File: src/rtl/cpu_controller.sv
// Instruction-sequencing FSM for the 16-bit CPU datapath: fetch, PC update,
// decode, execute, write-back, load/store and halt control, one state per cycle.
module cpu_controller (
  input  logic        clk,
  input  logic        reset_n,
  input  logic [15:0] instr,
  output logic        load_ir,
  output logic        load_pc,
  output logic        reset_pc,
  output logic        addr_sel,
  output logic        load_addr,
  output logic [1:0]  mem_cmd,
  output logic        write,
  output logic [1:0]  vsel,
  output logic        loada,
  output logic        loadb,
  output logic        asel,
  output logic        bsel,
  output logic        loadc,
  output logic        loads,
  output logic [2:0]  readnum,
  output logic [2:0]  writenum,
  output logic [1:0]  shift,
  output logic [1:0]  ALUop,
  output logic [15:0] sximm8,
  output logic [15:0] sximm5,
  output logic        halted
);

  localparam logic [4:0] S_RST       = 5'd0;
  localparam logic [4:0] S_IF1       = 5'd1;
  localparam logic [4:0] S_IF2       = 5'd2;
  localparam logic [4:0] S_UPDATE_PC = 5'd3;
  localparam logic [4:0] S_DECODE    = 5'd4;
  localparam logic [4:0] S_WRITE_IMM = 5'd5;
  localparam logic [4:0] S_GET_A     = 5'd6;
  localparam logic [4:0] S_GET_B     = 5'd7;
  localparam logic [4:0] S_EXEC      = 5'd8;
  localparam logic [4:0] S_WRITE_REG = 5'd9;
  localparam logic [4:0] S_ADDR      = 5'd10;
  localparam logic [4:0] S_LOAD_ADDR = 5'd11;
  localparam logic [4:0] S_MEM_RD1   = 5'd12;
  localparam logic [4:0] S_MEM_RD2   = 5'd13;
  localparam logic [4:0] S_STR_GET_B = 5'd14;
  localparam logic [4:0] S_STR_EXEC  = 5'd15;
  localparam logic [4:0] S_STR_WRITE = 5'd16;
  localparam logic [4:0] S_HALT      = 5'd17;

  logic [4:0] state, next_state;

  logic [2:0] opcode, rn, rd, rm;
  logic [1:0] op, sh;
  assign opcode = instr[15:13];
  assign op     = instr[12:11];
  assign rn     = instr[10:8];
  assign rd     = instr[7:5];
  assign sh     = instr[4:3];
  assign rm     = instr[2:0];

  logic is_mov_imm, is_mov_reg, is_alu, is_cmp, is_mvn, is_ldr, is_str, is_halt;
  assign is_mov_imm = (opcode == 3'b110) && (op == 2'b10);
  assign is_mov_reg = (opcode == 3'b110) && (op == 2'b00);
  assign is_alu     = (opcode == 3'b101);
  assign is_cmp     = is_alu && (op == 2'b01);
  assign is_mvn     = is_alu && (op == 2'b11);
  assign is_ldr     = (opcode == 3'b011) && (op == 2'b00);
  assign is_str     = (opcode == 3'b100) && (op == 2'b00);
  assign is_halt    = (opcode == 3'b111);

  assign sximm8 = {{8{instr[7]}}, instr[7:0]};
  assign sximm5 = {{11{instr[4]}}, instr[4:0]};

  always_ff @(posedge clk) begin
    if (!reset_n) state <= S_RST;
    else          state <= next_state;
  end

  always_comb begin
    next_state = S_RST;
    load_ir    = 1'b0;
    load_pc    = 1'b0;
    reset_pc   = 1'b0;
    addr_sel   = 1'b0;
    load_addr  = 1'b0;
    mem_cmd    = 2'b00;
    write      = 1'b0;
    vsel       = 2'b00;
    loada      = 1'b0;
    loadb      = 1'b0;
    asel       = 1'b0;
    bsel       = 1'b0;
    loadc      = 1'b0;
    loads      = 1'b0;
    readnum    = 3'd0;
    writenum   = 3'd0;
    shift      = 2'b00;
    ALUop      = 2'b00;
    halted     = 1'b0;
    case (state)
      S_RST: begin
        reset_pc   = 1'b1;
        load_pc    = 1'b1;
        next_state = S_IF1;
      end
      S_IF1: begin
        addr_sel   = 1'b1;
        mem_cmd    = 2'b01;
        next_state = S_IF2;
      end
      S_IF2: begin
        addr_sel   = 1'b1;
        mem_cmd    = 2'b01;
        load_ir    = 1'b1;
        next_state = S_UPDATE_PC;
      end
      S_UPDATE_PC: begin
        load_pc    = 1'b1;
        next_state = S_DECODE;
      end
      S_DECODE: begin
        if (is_mov_imm)                     next_state = S_WRITE_IMM;
        else if (is_mov_reg || is_mvn)      next_state = S_GET_B;
        else if (is_alu || is_ldr || is_str) next_state = S_GET_A;
        else if (is_halt)                   next_state = S_HALT;
        else                                next_state = S_IF1;
      end
      S_WRITE_IMM: begin
        writenum   = rn;
        vsel       = 2'b01;
        write      = 1'b1;
        next_state = S_IF1;
      end
      S_GET_A: begin
        readnum    = rn;
        loada      = 1'b1;
        next_state = (is_ldr || is_str) ? S_ADDR : S_GET_B;
      end
      S_GET_B: begin
        readnum    = rm;
        loadb      = 1'b1;
        next_state = S_EXEC;
      end
      S_EXEC: begin
        shift = sh;
        // MOV passes B through A=0 (asel), MVN inverts B; others use the opcode's op field
        if (is_mov_reg) begin
          asel  = 1'b1;
          ALUop = 2'b00;
        end else if (is_mvn) begin
          asel  = 1'b1;
          ALUop = 2'b11;
        end else begin
          ALUop = op;
        end
        if (is_cmp) begin
          loads      = 1'b1;
          next_state = S_IF1;
        end else begin
          loadc      = 1'b1;
          next_state = S_WRITE_REG;
        end
      end
      S_WRITE_REG: begin
        writenum   = rd;
        vsel       = 2'b11;
        write      = 1'b1;
        next_state = S_IF1;
      end
      S_ADDR: begin
        bsel       = 1'b1;
        loadc      = 1'b1;
        next_state = S_LOAD_ADDR;
      end
      S_LOAD_ADDR: begin
        load_addr  = 1'b1;
        next_state = is_ldr ? S_MEM_RD1 : S_STR_GET_B;
      end
      S_MEM_RD1: begin
        mem_cmd    = 2'b01;
        next_state = S_MEM_RD2;
      end
      S_MEM_RD2: begin
        mem_cmd    = 2'b01;
        writenum   = rd;
        vsel       = 2'b00;
        write      = 1'b1;
        next_state = S_IF1;
      end
      S_STR_GET_B: begin
        readnum    = rd;
        loadb      = 1'b1;
        next_state = S_STR_EXEC;
      end
      S_STR_EXEC: begin
        asel       = 1'b1;
        loadc      = 1'b1;
        next_state = S_STR_WRITE;
      end
      S_STR_WRITE: begin
        mem_cmd    = 2'b10;
        next_state = S_IF1;
      end
      S_HALT: begin
        halted     = 1'b1;
        next_state = S_HALT;
      end
      default: next_state = S_RST;
    endcase
  end

endmodule

File: config.mk
export PLATFORM = asap7
export DESIGN_NAME = cpu_controller
export DESIGN_NICKNAME = d
export VERILOG_FILES = /design/src/rtl/cpu_controller.sv
export SDC_FILE = /design/constraint.sdc
export NUM_CORES = 1
export LEC_CHECK = 0
export ABC_AREA = 0
export BUFFER_PORTS_ARGS = -buffer_cell BUFx2_ASAP7_75t_R
export CORE_MARGIN = 1
export CORE_UTILIZATION = 47
export CORNER = TC
export DETAILED_ROUTE_END_ITERATION = 6
export PLACE_DENSITY = 0.88
export SLEW_MARGIN = 20
export SYNTH_ARGS = -nofsm -noshare
export SYNTH_HDL_FRONTEND = slang
export SYNTH_SLANG_ARGS = --single-unit
File: constraint.sdc
# times in ps, capacitances in fF
create_clock -name clk -period 360 [get_ports clk]
set_input_delay 54 -clock clk [delete_from_list [all_inputs] [get_ports clk]]
set_output_delay 54 -clock clk [all_outputs]
set_load 0.5 [all_outputs]
Word level (Yosys, flattened, before mapping)
Index checks and enable logic that the tools add are counted.
{"block": "op_classes", "addsub": 0, "mul": 0, "div_mod_pow": 0, "magnitude_cmp": 0, "eq_ne": 25, "n_shift": 0, "mux": 33, "bitwise": 0, "reduce_logical": 20}
{"op": "$pmux W5 S14", "n": 1}
{"op": "$eq A5 B4 Y1 const B", "n": 8}
{"op": "$eq A5 B3 Y1 const B", "n": 4}
{"op": "$mux W5", "n": 4}
{"op": "$mux W1", "n": 15}
{"op": "$eq A3 B3 Y1 const B", "n": 4}
{"op": "$eq A5 B2 Y1 const B", "n": 2}
{"op": "$eq A5 B5 Y1 const B", "n": 2}
{"op": "$mux W2", "n": 5}
{"op": "$reduce_or A2 Y1", "n": 5}
{"op": "$pmux W3 S3", "n": 1}
{"op": "$mux W4", "n": 2}
{"op": "$pmux W2 S2", "n": 2}
{"op": "$logic_and A1 B1 Y1", "n": 6}
{"op": "$pmux W3 S2", "n": 1}
{"op": "$eq A5 B1 Y1 const B", "n": 1}
{"op": "$logic_not A5 Y1", "n": 1}
{"op": "$reduce_or A5 Y1", "n": 1}
{"op": "$eq A2 B2 Y1 const B", "n": 2}
{"op": "$logic_or A1 B1 Y1", "n": 4}
{"op": "$pmux W1 S2", "n": 2}
{"op": "$reduce_or A4 Y1", "n": 1}
{"op": "$eq A3 B2 Y1 const B", "n": 1}
{"op": "$reduce_or A3 Y1", "n": 1}
{"op": "other kinds (2)", "n": 2}
{"block": "word_totals", "register_bits": 5, "latch_bits": 0, "mem_bits_rw": 0, "rom_bits": 0, "in_bits": 18, "out_inout_bits": 59, "elab_cells": 79, "memories": 0}

Logic depth before layout (Yosys ltp)
Gate-level depths: netlist (run 1).
{"block": "depth", "word_depth": 8, "ltp_mapped": 6, "depth_no_buf": 5}

Least setup slack after synthesis (run 1)
Ideal clock, no wire load.
{"block": "synth_path", "path_type": "register -> output", "start": "register state[4]", "end": "output loads", "arrival_time_ps": 199.4, "required_time_ps": 306.0, "setup_slack_ps": 106.6, "stages_incl_launch_ff": 5, "path_cell_list": "DFFHQNx1 -> BUFx4f -> BUFx2 -> AND4x1 -> AND5x1"}
{"block": "synth_via", "elab_chain_len": 2}
{"element": "from (decl)", "line": "49", "source": "logic [4:0] state, next_state;"}
{"element": "from (signal assigned)", "line": "75", "source": "else state <= next_state;"}
{"element": "$eq A5 B4 Y1", "line": "99", "source": "case (state)"}
{"element": "$mux W1", "line": "99"}
{"element": "to (decl)", "line": "20", "source": "output logic loads,"}
No other way between the ends.

Final worst setup path (run 1)
{"block": "layout_path", "start": "register state[1]", "end": "output loadc"}
{"block": "layout_via", "elab_chain_len": 3, "word_cells_on_any_way": 5, "classes_between": "eq/ne: 3; mux: 1; reduce/logical: 1"}
{"element": "$eq A5 B4 Y1", "line": "99"}
{"element": "$reduce_or A2 Y1 (no source line)"}
{"element": "$pmux W1 S2 (*)", "line": "99"}
{"element": "to (decl)", "line": "19", "source": "output logic loadc,"}
Every way passes the cells marked *; elsewhere a longest branch is shown, timed or not.

==> impl_metrics.csv, run 1 <==
group,metric,value,unit
clock_network,hold_buffers,0,
timing,period_share,0.922,
floorplanning,ios,77,
routing,drtIter0Drc,17,
routing,route.m3.wl,170,um
logic_synthesis,syn_avg_cell_area,0.0976,sq um
timing,setup_tns,0,ps
logic_synthesis,synth_ff_type,"DFFHQNx1",
placed_design,portBuffers,76,
clock_network,numCtsBuffers,3,
logic_synthesis,syn-cell-area,14.4,sq um
worst_setup_path,arrival,278,ps
worst_setup_path,worstSetupPathType,"reg -> out",
timing,whs,58.0,ps
floorplanning,start_util,0.486,
floorplanning,die_y,7.54,um
finish,syn2layout_area_growth,30.2,%
routing,postRouteAntennaNets,0,
clock_network,cts_resized,0,
power_and_ir_drop,p_per_area,4270,mW/mm^2
power_and_ir_drop,vdd_ir_drop_max,3.07,mV
logic_synthesis,synth_seq_area_share,0.101,
finish,largest_reg_flops,5,
logic_synthesis,ys_top_cells_by_area,"BUFx2, DFFHQNx1, AND2x2",
worst_setup_path,r2r_setup_slack,98,ps
routing,vias,1500,
logic_synthesis,yosys.area.top_type,"BUFx2",
timing,worst_slew_pin_slew,93.3,ps
grt,grt-ovfl-total,0,
floorplanning,core,29.7,sq um
timing,setup_violations,0,
placed_design,dp_hpwl,310,um
logic_synthesis,ys_warn_count,1,
logic_synthesis,ys_ff_latch,5,
timing,max_freq,3.01,GHz
worst_setup_path,start_kind,"flop",
finish,top_regs,"state (5)",
timing,drv_slew,0,
logic_synthesis,netlist.area_leader.share,0.177,
logic_synthesis,async_flop_share,0,
finish,diodes,0,
logic_synthesis,synth_cells,148,
floorplanning,fp.dieArea,56.9,sq um
logic_synthesis,syn_nets,166,
routing,dr_wl_m4,38,um
routing,viasPerCell,6.44,
clock_network,cts_tree,"done",
logic_synthesis,synth_most_common_cell,"BUFx2",
grt,grt_use_total,0.0761,
worst_setup_path,cp_max_fo,11,
routing,wire_per_inst,1.55,um
grt,grt_start_max_net_pins,20,
placed_design,dpl-instance-area,18.5,sq um
timing,timing.final.ws_setup,27.9,ps
clock_network,clk_pin_slew,12,ps
placed_design,pre_cts_slack,70.5,ps
finish,nNetsFinal,212,
finish,fin_area,18.8,sq um
clock_network,cts_root_buf,"BUFx2",
timing,slew_headroom,0.708,
flow_run,drv_cap,0,
clock_network,clock-sinks,5,
power_and_ir_drop,power.total,0.0802,mW
finish,fin_cells,233,
clock_network,clk_latency,36,ps
clock_network,cts_setup_buffers,0,
finish,final_layout_size_suffix_gt1_frac,0.611,
logic_synthesis,synth.distinct_cells,29,
grt,grt_pass1_vias,1371,
status,outcome,"complete, no violations",
finish,nFillCells,172,
placed_design,dp.cells,229,
worst_setup_path,worstPathRequired,306,ps
routing,drc_errors,0,
worst_hold_path,holdCritPathClass,"in -> reg",
grt,grt_pass1_wl,582,um
routing,wl,360,um
floorplanning,fp.dieW,7.54,um
finish,top_register,"state",
worst_setup_path,cp-end-kind,"output pin",
timing,skew,1.60,ps
timing,fin_crit,332,ps
logic_synthesis,ys_top_cells_by_count,"BUFx2, AND2x2, AND3x1",
placed_design,routabilityCongestion,0.496,
finish,fin_util,0.632,
timing,hold_viol,0,
clock_network,htreeDepth,1,
routing,drt_first_pass_iters,4,
clock_network,clk_path_buf_depth,2,
floorplanning,std_cell_rows,20,
routing,m2Wirelength,106,um
power_and_ir_drop,p_leak,18.8,nW
timing,grt_setup_unrepaired,"false",
final cells by class:
cell class              instances  area [sq um]  share of cell area
multi-input cells              92          9.42               0.501
inverters                      12         0.583              0.0310
repair buffers                 80          5.89               0.313
clock buffers                   4         0.292              0.0155
flip-flops and latches          5          1.46              0.0775
well taps                      40          1.17              0.0620
metal layers:
metal / GRT usage / vias to the layer above / share of wire
M1: - / 581 / -
M2: 0.145 / 702 / 0.29
M3: 0.148 / 153 / 0.47
M6: 0 / 0 / 0
M7: 0 / - / 0
M5: 0.0536 / 0 / 0.13
M4: 0.0280 / 64 / 0.11
path summary, 6_finish.rpt:
check	start	end	cells after the start
worst max-delay path	state[1]	loadc	5
worst min-delay path	reset_n	state[3]	2
worst max register to register	state[1]	state[3]	5
worst min register to register	state[4]	state[3]	2
cells by family after synthesis:
group | Yosys count | share of synthesized area
adders and majority gates | 1 | 0.00908
and+or+nand+nor | 56 | 0.369
xor gates and xnor gates | 1 | 0.0111
buffers and inverters | 51 | 0.247
DFF | 5 | 0.101
AOI/OAI and AO/OA | 34 | 0.262
cell usage in the layout (no fill, tap or decap), drive strengths merged:
cell,synthesis,final
AND2,14,14
AND3,11,11
AND4,8,8
AND5,3,3
AO21,9,9
AO22,7,7
AO221,2,2
AO222,1,1
AOI21,2,2
BUF,39,84
DFFHQN,5,5
INV,12,12
MAJ,1,1
NAND2,5,5
NOR2,4,4
OA21,9,9
OA211,2,2
OAI21,2,2
OR2,3,3
OR3,5,5
OR4,2,2
OR5,1,1
XOR2,1,1
critical path, cell delays in order, from the launching register on:
cell and delay (ps):
DFFHQNx1 89, INVx1 40, OR5x1 48, AND4x1 23
OR2x2 23, BUFx2 18
power breakdown:
group	internal [mW]	switching, mW
clock	0.0111	0.00642
sequential	0.0182	0.00291
combinational	0.0233	0.0182
(Power assumes the default switching activity.)
==> run 2: changes to the inputs <==
--- a/config.mk
+++ b/config.mk
@@ -8,10 +8,11 @@
 export ABC_AREA = 0
 export BUFFER_PORTS_ARGS = -buffer_cell BUFx2_ASAP7_75t_R
 export CORE_MARGIN = 1
-export CORE_UTILIZATION = 47
+export CORE_UTILIZATION = 48
 export CORNER = TC
+export CTS_BUF_LIST = BUFx4_ASAP7_75t_R BUFx8_ASAP7_75t_R
 export DETAILED_ROUTE_END_ITERATION = 6
-export PLACE_DENSITY = 0.88
+export PLACE_DENSITY = 0.9
 export SLEW_MARGIN = 20
 export SYNTH_ARGS = -nofsm -noshare
 export SYNTH_HDL_FRONTEND = slang
==> run 2 against run 1 <==
Combinational power up 2%. Cell area up 0.62%. Total power up 11%. Sequential share of layout area about the same. Register-to-register slack about the same. Largest power group unchanged. Critical path depth unchanged. Final cell count is the same. Global-route usage decreased by 0.26 points. Die area is 1.5% lower. Flip-flop and latch count is the same. Worst setup slack lost 12 ps. Hold slack lost 9.9 ps.
==> impl_metrics.csv, run 2 (synthesis gave the netlist of run 1 again) <==
group,metric,value,unit
placed_design,dpl-instance-area,18.5,sq um
worst_setup_path,slowest_stage,"DFFHQNx1",
clock_network,hold_buffers,0,
grt,use_m2,0.143,
power_and_ir_drop,p_per_area,4700,mW/mm^2
placed_design,routabilityCongestion,0.495,
finish,fin_util,0.643,
timing,setup_violations,0,
worst_setup_path,worstPathRequired,306,ps
finish,multiInputGateArea,9.42,sq um
grt,grt_pass1_wl,563,um
power_and_ir_drop,vdd_ir_drop_max,3.53,mV
placed_design,portBuffers,76,
floorplanning,core,29.5,sq um
grt,grt-ovfl-total,0,
routing,drc_errors,0,
floorplanning,fp.dieArea,56.0,sq um
finish,top_regs,"state (5)",
timing,max_freq,2.91,GHz
timing,worst_slew_pin_slew,94.5,ps
finish,nFillCells,165,
timing,drv_slew,0,
grt,grt_pass1_vias,1317,
worst_setup_path,cp-end-kind,"output pin",
clock_network,clk_path_buf_depth,2,
routing,vias,1463,
placed_design,dp.cells,229,
routing,wl,348,um
clock_network,cts_root_buf,"BUFx4",
power_and_ir_drop,p_leak,19.0,nW
clock_network,htreeDepth,1,
placed_design,pre_cts_slack,68.4,ps
finish,largest_reg_flops,5,
routing,wire_per_inst,1.49,um
floorplanning,start_util,0.491,
finish,syn2layout_area_growth,31.0,%
routing,viasPerCell,6.28,
finish,final_common_cell,"BUFx2",
clock_network,clk_latency,45,ps
timing,slew_headroom,0.705,
finish,diodes,0,
worst_setup_path,cp_max_fo,11,
worst_setup_path,arrival,290,ps
routing,drtIter0Drc,53,
finish,register_area,1.46,sq um
routing,postRouteAntennaNets,0,
flow_run,drv_cap,0,
floorplanning,die_y,7.49,um
timing,timing.final.ws_setup,16.0,ps
finish,top_register,"state",
timing,fin_crit,344,ps
finish,final_layout_size_suffix_gt1_frac,0.611,
finish,nNetsFinal,212,
worst_setup_path,critical_path.top_delay_family,"simple AND/OR/NAND/NOR gates",
finish,fin_cells,233,
worst_hold_path,holdCritPathClass,"in -> reg",
grt,top_usage_layer,"M3",
floorplanning,fp.dieW,7.49,um
routing,drt_first_pass_iters,2,
worst_setup_path,worstSetupPathType,"reg -> out",
finish,layout_common_cells,"BUFx2, AND2x2, AND3x1",
clock_network,cts_setup_buffers,0,
grt,grt_use_total,0.0736,
timing,skew,1.04,ps
timing,grt_setup_unrepaired,"false",
clock_network,numCtsBuffers,3,
clock_network,cts_tree,"done",
worst_setup_path,worstPathCellList,"INVx1 -> OR5x1 -> AND4x1 -> OR2x2 -> BUFx2",
clock_network,clock-sinks,5,
timing,setup_tns,0,ps
grt,gr-usage-m3,0.150,
worst_setup_path,r2r_setup_slack,99,ps
clock_network,cts_resized,0,
worst_setup_path,max_stage_delay,89,ps
worst_setup_path,start_kind,"flop",
grt,grt_start_max_net_pins,20,
status,outcome,"complete, no violations",
timing,hold_viol,0,
placed_design,dp_hpwl,305,um
timing,period_share,0.955,
floorplanning,std_cell_rows,20,
grt,use_m4,0.0232,
clock_network,clk_pin_slew,11,ps
finish,fin_area,18.9,sq um
floorplanning,ios,77,
worst_setup_path,crit_buf_inv,2,
-- run 2: cell types whose count changed in the layout (fill, tap and decap cells not counted) --
cell	change
BUFx2	-4
BUFx4	+4
-- run 2: path summary, 6_finish.rpt --
check,startpoint,endpoint,cells past startpoint
hold reg to reg,state[4],state[3],2
hold / removal,reset_n,state[3],2
setup / recovery,state[1],loadc,5
setup reg to reg,state[1],state[3],5
-- run 2: report_power, final --
| group | internal, mW | total, mW | switching [mW] |
|---|---|---|---|
| Combinational | 0.0233 | 0.0423 | 0.0189 |
| Clock | 0.0196 | 0.0264 | 0.00670 |
| Sequential | 0.0182 | 0.0203 | 0.00207 |
-- run 2: layout make-up --
class | instances | area share
clock buffer | 4 | 0.0216
inverter | 12 | 0.0308
multi-input combinational | 92 | 0.498
sequential | 5 | 0.0770
tap | 40 | 0.0616
timing repair buffer | 80 | 0.311
-- run 2: worst register-to-register path: stages, from the launching register on --
cell and delay [ps]:
DFFHQNx1 89, INVx1 43, OR5x1 50, AND4x1 23
AO21x1 22, OA211x2 31
-- run 2: metal layers --
metal | up-vias | wire length (um)
M1 | 581 | -
M3 | 138 | 163
M4 | 60 | 37
M7 | - | 0
M5 | 0 | 39
M2 | 684 | 107
M6 | 0 | 0
-- run 2: metrics by stage --
step / power [mW] / hold slack [ps]
6_report: 0.0889 / 48.2
5_1_grt: 0.0922 / 49.4
4_1_cts: 0.0893 / 48.2
3_5_place_dp: 0.0632 / 95.1
3_3_place_gp: 0.0628 / 95.3
2_1_floorplan: 0.0509 / 75.8
==> run 3: changes to the inputs <==
--- a/config.mk
+++ b/config.mk
@@ -7,6 +7,7 @@
 export LEC_CHECK = 0
 export ABC_AREA = 0
 export BUFFER_PORTS_ARGS = -buffer_cell BUFx2_ASAP7_75t_R
+export CORE_ASPECT_RATIO = 0.9
 export CORE_MARGIN = 1
 export CORE_UTILIZATION = 48
 export CORNER = TC
==> run 3 against run 2 <==
Final cell count decreased by 1.7%. Cell area decreased by 0.62%. Non-clock buffer count unchanged. Maximum frequency increased by 0.50%. Sequential power about the same. Count of clock-buffer cells in the layout unchanged. Via count increased by 0.62%. Die area about the same. Core utilization increased by 3.4 points. Largest cell class unchanged. Largest power group unchanged.
==> impl_metrics.csv, run 3 (synthesis gave the netlist of run 1 again) <==
group,metric,value,unit
status,outcome,"complete, no violations",
worst_setup_path,worstRegToRegCells,5,
finish,top_register,"state",
floorplanning,ios,77,
grt,grt_pass1_wl,609,um
clock_network,clock-sinks,5,
floorplanning,start_util,0.519,
routing,viasPerCell,6.43,
clock_network,cts_tree,"done",
finish,nNetsFinal,212,
power_and_ir_drop,pwr-share-comb,0.475,
power_and_ir_drop,sw_frac_of_total,0.314,
routing,wl,386,um
timing,skew,1.23,ps
routing,route.top_layer_used,"M5",
routing,m2Wirelength,109,um
worst_setup_path,worstSetupPathType,"reg -> out",
clock_network,cts_setup_buffers,0,
worst_setup_path,cp_max_fo,11,
finish,diodes,0,
worst_setup_path,cp-end-kind,"output pin",
finish,fin_util,0.676,
floorplanning,std_cell_rows,18,
timing,slew_headroom,0.704,
finish,syn2layout_area_growth,30.2,%
power_and_ir_drop,pwr-share-seq,0.230,
finish,multiInputGateArea,9.42,sq um
placed_design,dp_hpwl,342,um
worst_setup_path,worst_r2r_endpoint,"state[3]",
worst_setup_path,start_kind,"flop",
timing,setup_tns,0,ps
finish,fin_area,18.8,sq um
grt,grt_use_total,0.0831,
timing,hold_viol,0,
worst_setup_path,r2r_setup_slack,102,ps
worst_hold_path,holdCritPathClass,"in -> reg",
clock_network,clk_pin_slew,12,ps
clock_network,clk_path_buf_depth,2,
routing,drt_first_pass_iters,3,
finish,final_layout_size_suffix_gt1_frac,0.611,
timing,grt_setup_unrepaired,"false",
timing,max_freq,2.92,GHz
clock_network,htreeDepth,1,
grt,grt_pass1_vias,1442,
finish,largest_reg_flops,5,
grt,grt-ovfl-total,0,
routing,dr_wl_m4,36,um
routing,drc_errors,0,
worst_setup_path,crit_start,"state[1]",
worst_setup_path,arrival,288,ps
floorplanning,fp.dieArea,56.1,sq um
floorplanning,die_y,7.21,um
flow_run,drv_cap,0,
timing,period_share,0.951,
power_and_ir_drop,pwr-share-clk,0.295,
worst_setup_path,worstPathRequired,306,ps
finish,nFillCells,153,
timing,drv_slew,0,
timing,setup_violations,0,
worst_setup_path,r2r_start,"state[1]",
power_and_ir_drop,p_int,0.0612,mW
routing,drtIter0Drc,39,
worst_setup_path,crit_path_end,"readnum[1]",
timing,worst_slew_pin_slew,94.8,ps
placed_design,dpl-instance-area,18.4,sq um
grt,grt_start_max_net_pins,20,
clock_network,hold_buffers,0,
routing,route.m3.wl,192,um
power_and_ir_drop,power.switching,0.0280,mW
finish,layout_common_cells,"BUFx2, AND2x2, AND3x1",
finish,register_area,1.46,sq um
power_and_ir_drop,p_leak,19.0,nW
placed_design,portBuffers,76,
clock_network,numCtsBuffers,3,
power_and_ir_drop,p_per_area,4740,mW/mm^2
floorplanning,fp.dieW,7.78,um
power_and_ir_drop,vdd_ir_drop_max,4.11,mV
floorplanning,core,27.8,sq um
finish,top_regs,"state (5)",
finish,final_common_cell,"BUFx2",
timing,fin_crit,342,ps
timing,whs,48.2,ps
clock_network,cts_resized,0,
clock_network,cts_root_buf,"BUFx4",
clock_network,clk_latency,45,ps
routing,postRouteAntennaNets,0,
routing,wire_per_inst,1.69,um
routing,vias,1472,
placed_design,routabilityCongestion,0.507,
## run 3: cell counts in the layout (fill, tap and decap cells not counted)
No cell type changed its count.
## run 3: how the worst min path moves through the flow
stage          startpoint  endpoint  slack, ps  cells past startpoint
5_1_grt           reset_n  state[3]         48                      2
3_5_place_dp      reset_n  state[3]         96                      2
4_1_cts           reset_n  state[2]         49                      3
3_3_place_gp      reset_n  state[3]         95                      2
6_report          reset_n  state[2]         48                      3
2_1_floorplan     reset_n  state[0]         76                      2
## run 3: power by group through the flow
stage / registers, mW / logic (mW) / clock network (mW)
CTS: 0.0205 / 0.0425 / 0.0263
global placement: 0.0209 / 0.0416 / 0
global route: 0.0207 / 0.0444 / 0.0270
detailed placement: 0.0209 / 0.0424 / 0
finish: 0.0205 / 0.0423 / 0.0263
floorplan: 0.0195 / 0.0314 / 0
## run 3: layout make-up
| class | count | share of cell area |
|---|---|---|
| Clock buffer | 4 | 0.0217 |
| Sequential cell | 5 | 0.0775 |
| Multi-Input combinational cell | 92 | 0.501 |
| Timing Repair Buffer | 80 | 0.313 |
| Inverter | 12 | 0.0310 |
| Tap cell | 36 | 0.0558 |
## run 3: per-layer routing
metal	global-route usage	vias to the layer above
M1	-	581
M2	0.149	717
M3	0.177	111
M4	0.0287	63
M5	0.0530	0
M6	0	0
M7	0	-
## run 3: critical path, stage by stage (launching register included)
cell and delay, ps:
DFFHQNx1 89, NOR2x1 50, AND3x1 34, AO22x1 28, AO21x1 22, BUFx2 18
## run 3: per-stage QoR
stage,setup slack (ps),total power [mW],instances
4_1_cts,20.9,0.0893,229
3_5_place_dp,68.1,0.0634,225
6_report,17.7,0.0892,229
5_1_grt,11.1,0.0920,229
3_3_place_gp,69.5,0.0625,225
2_1_floorplan,107,0.0509,148
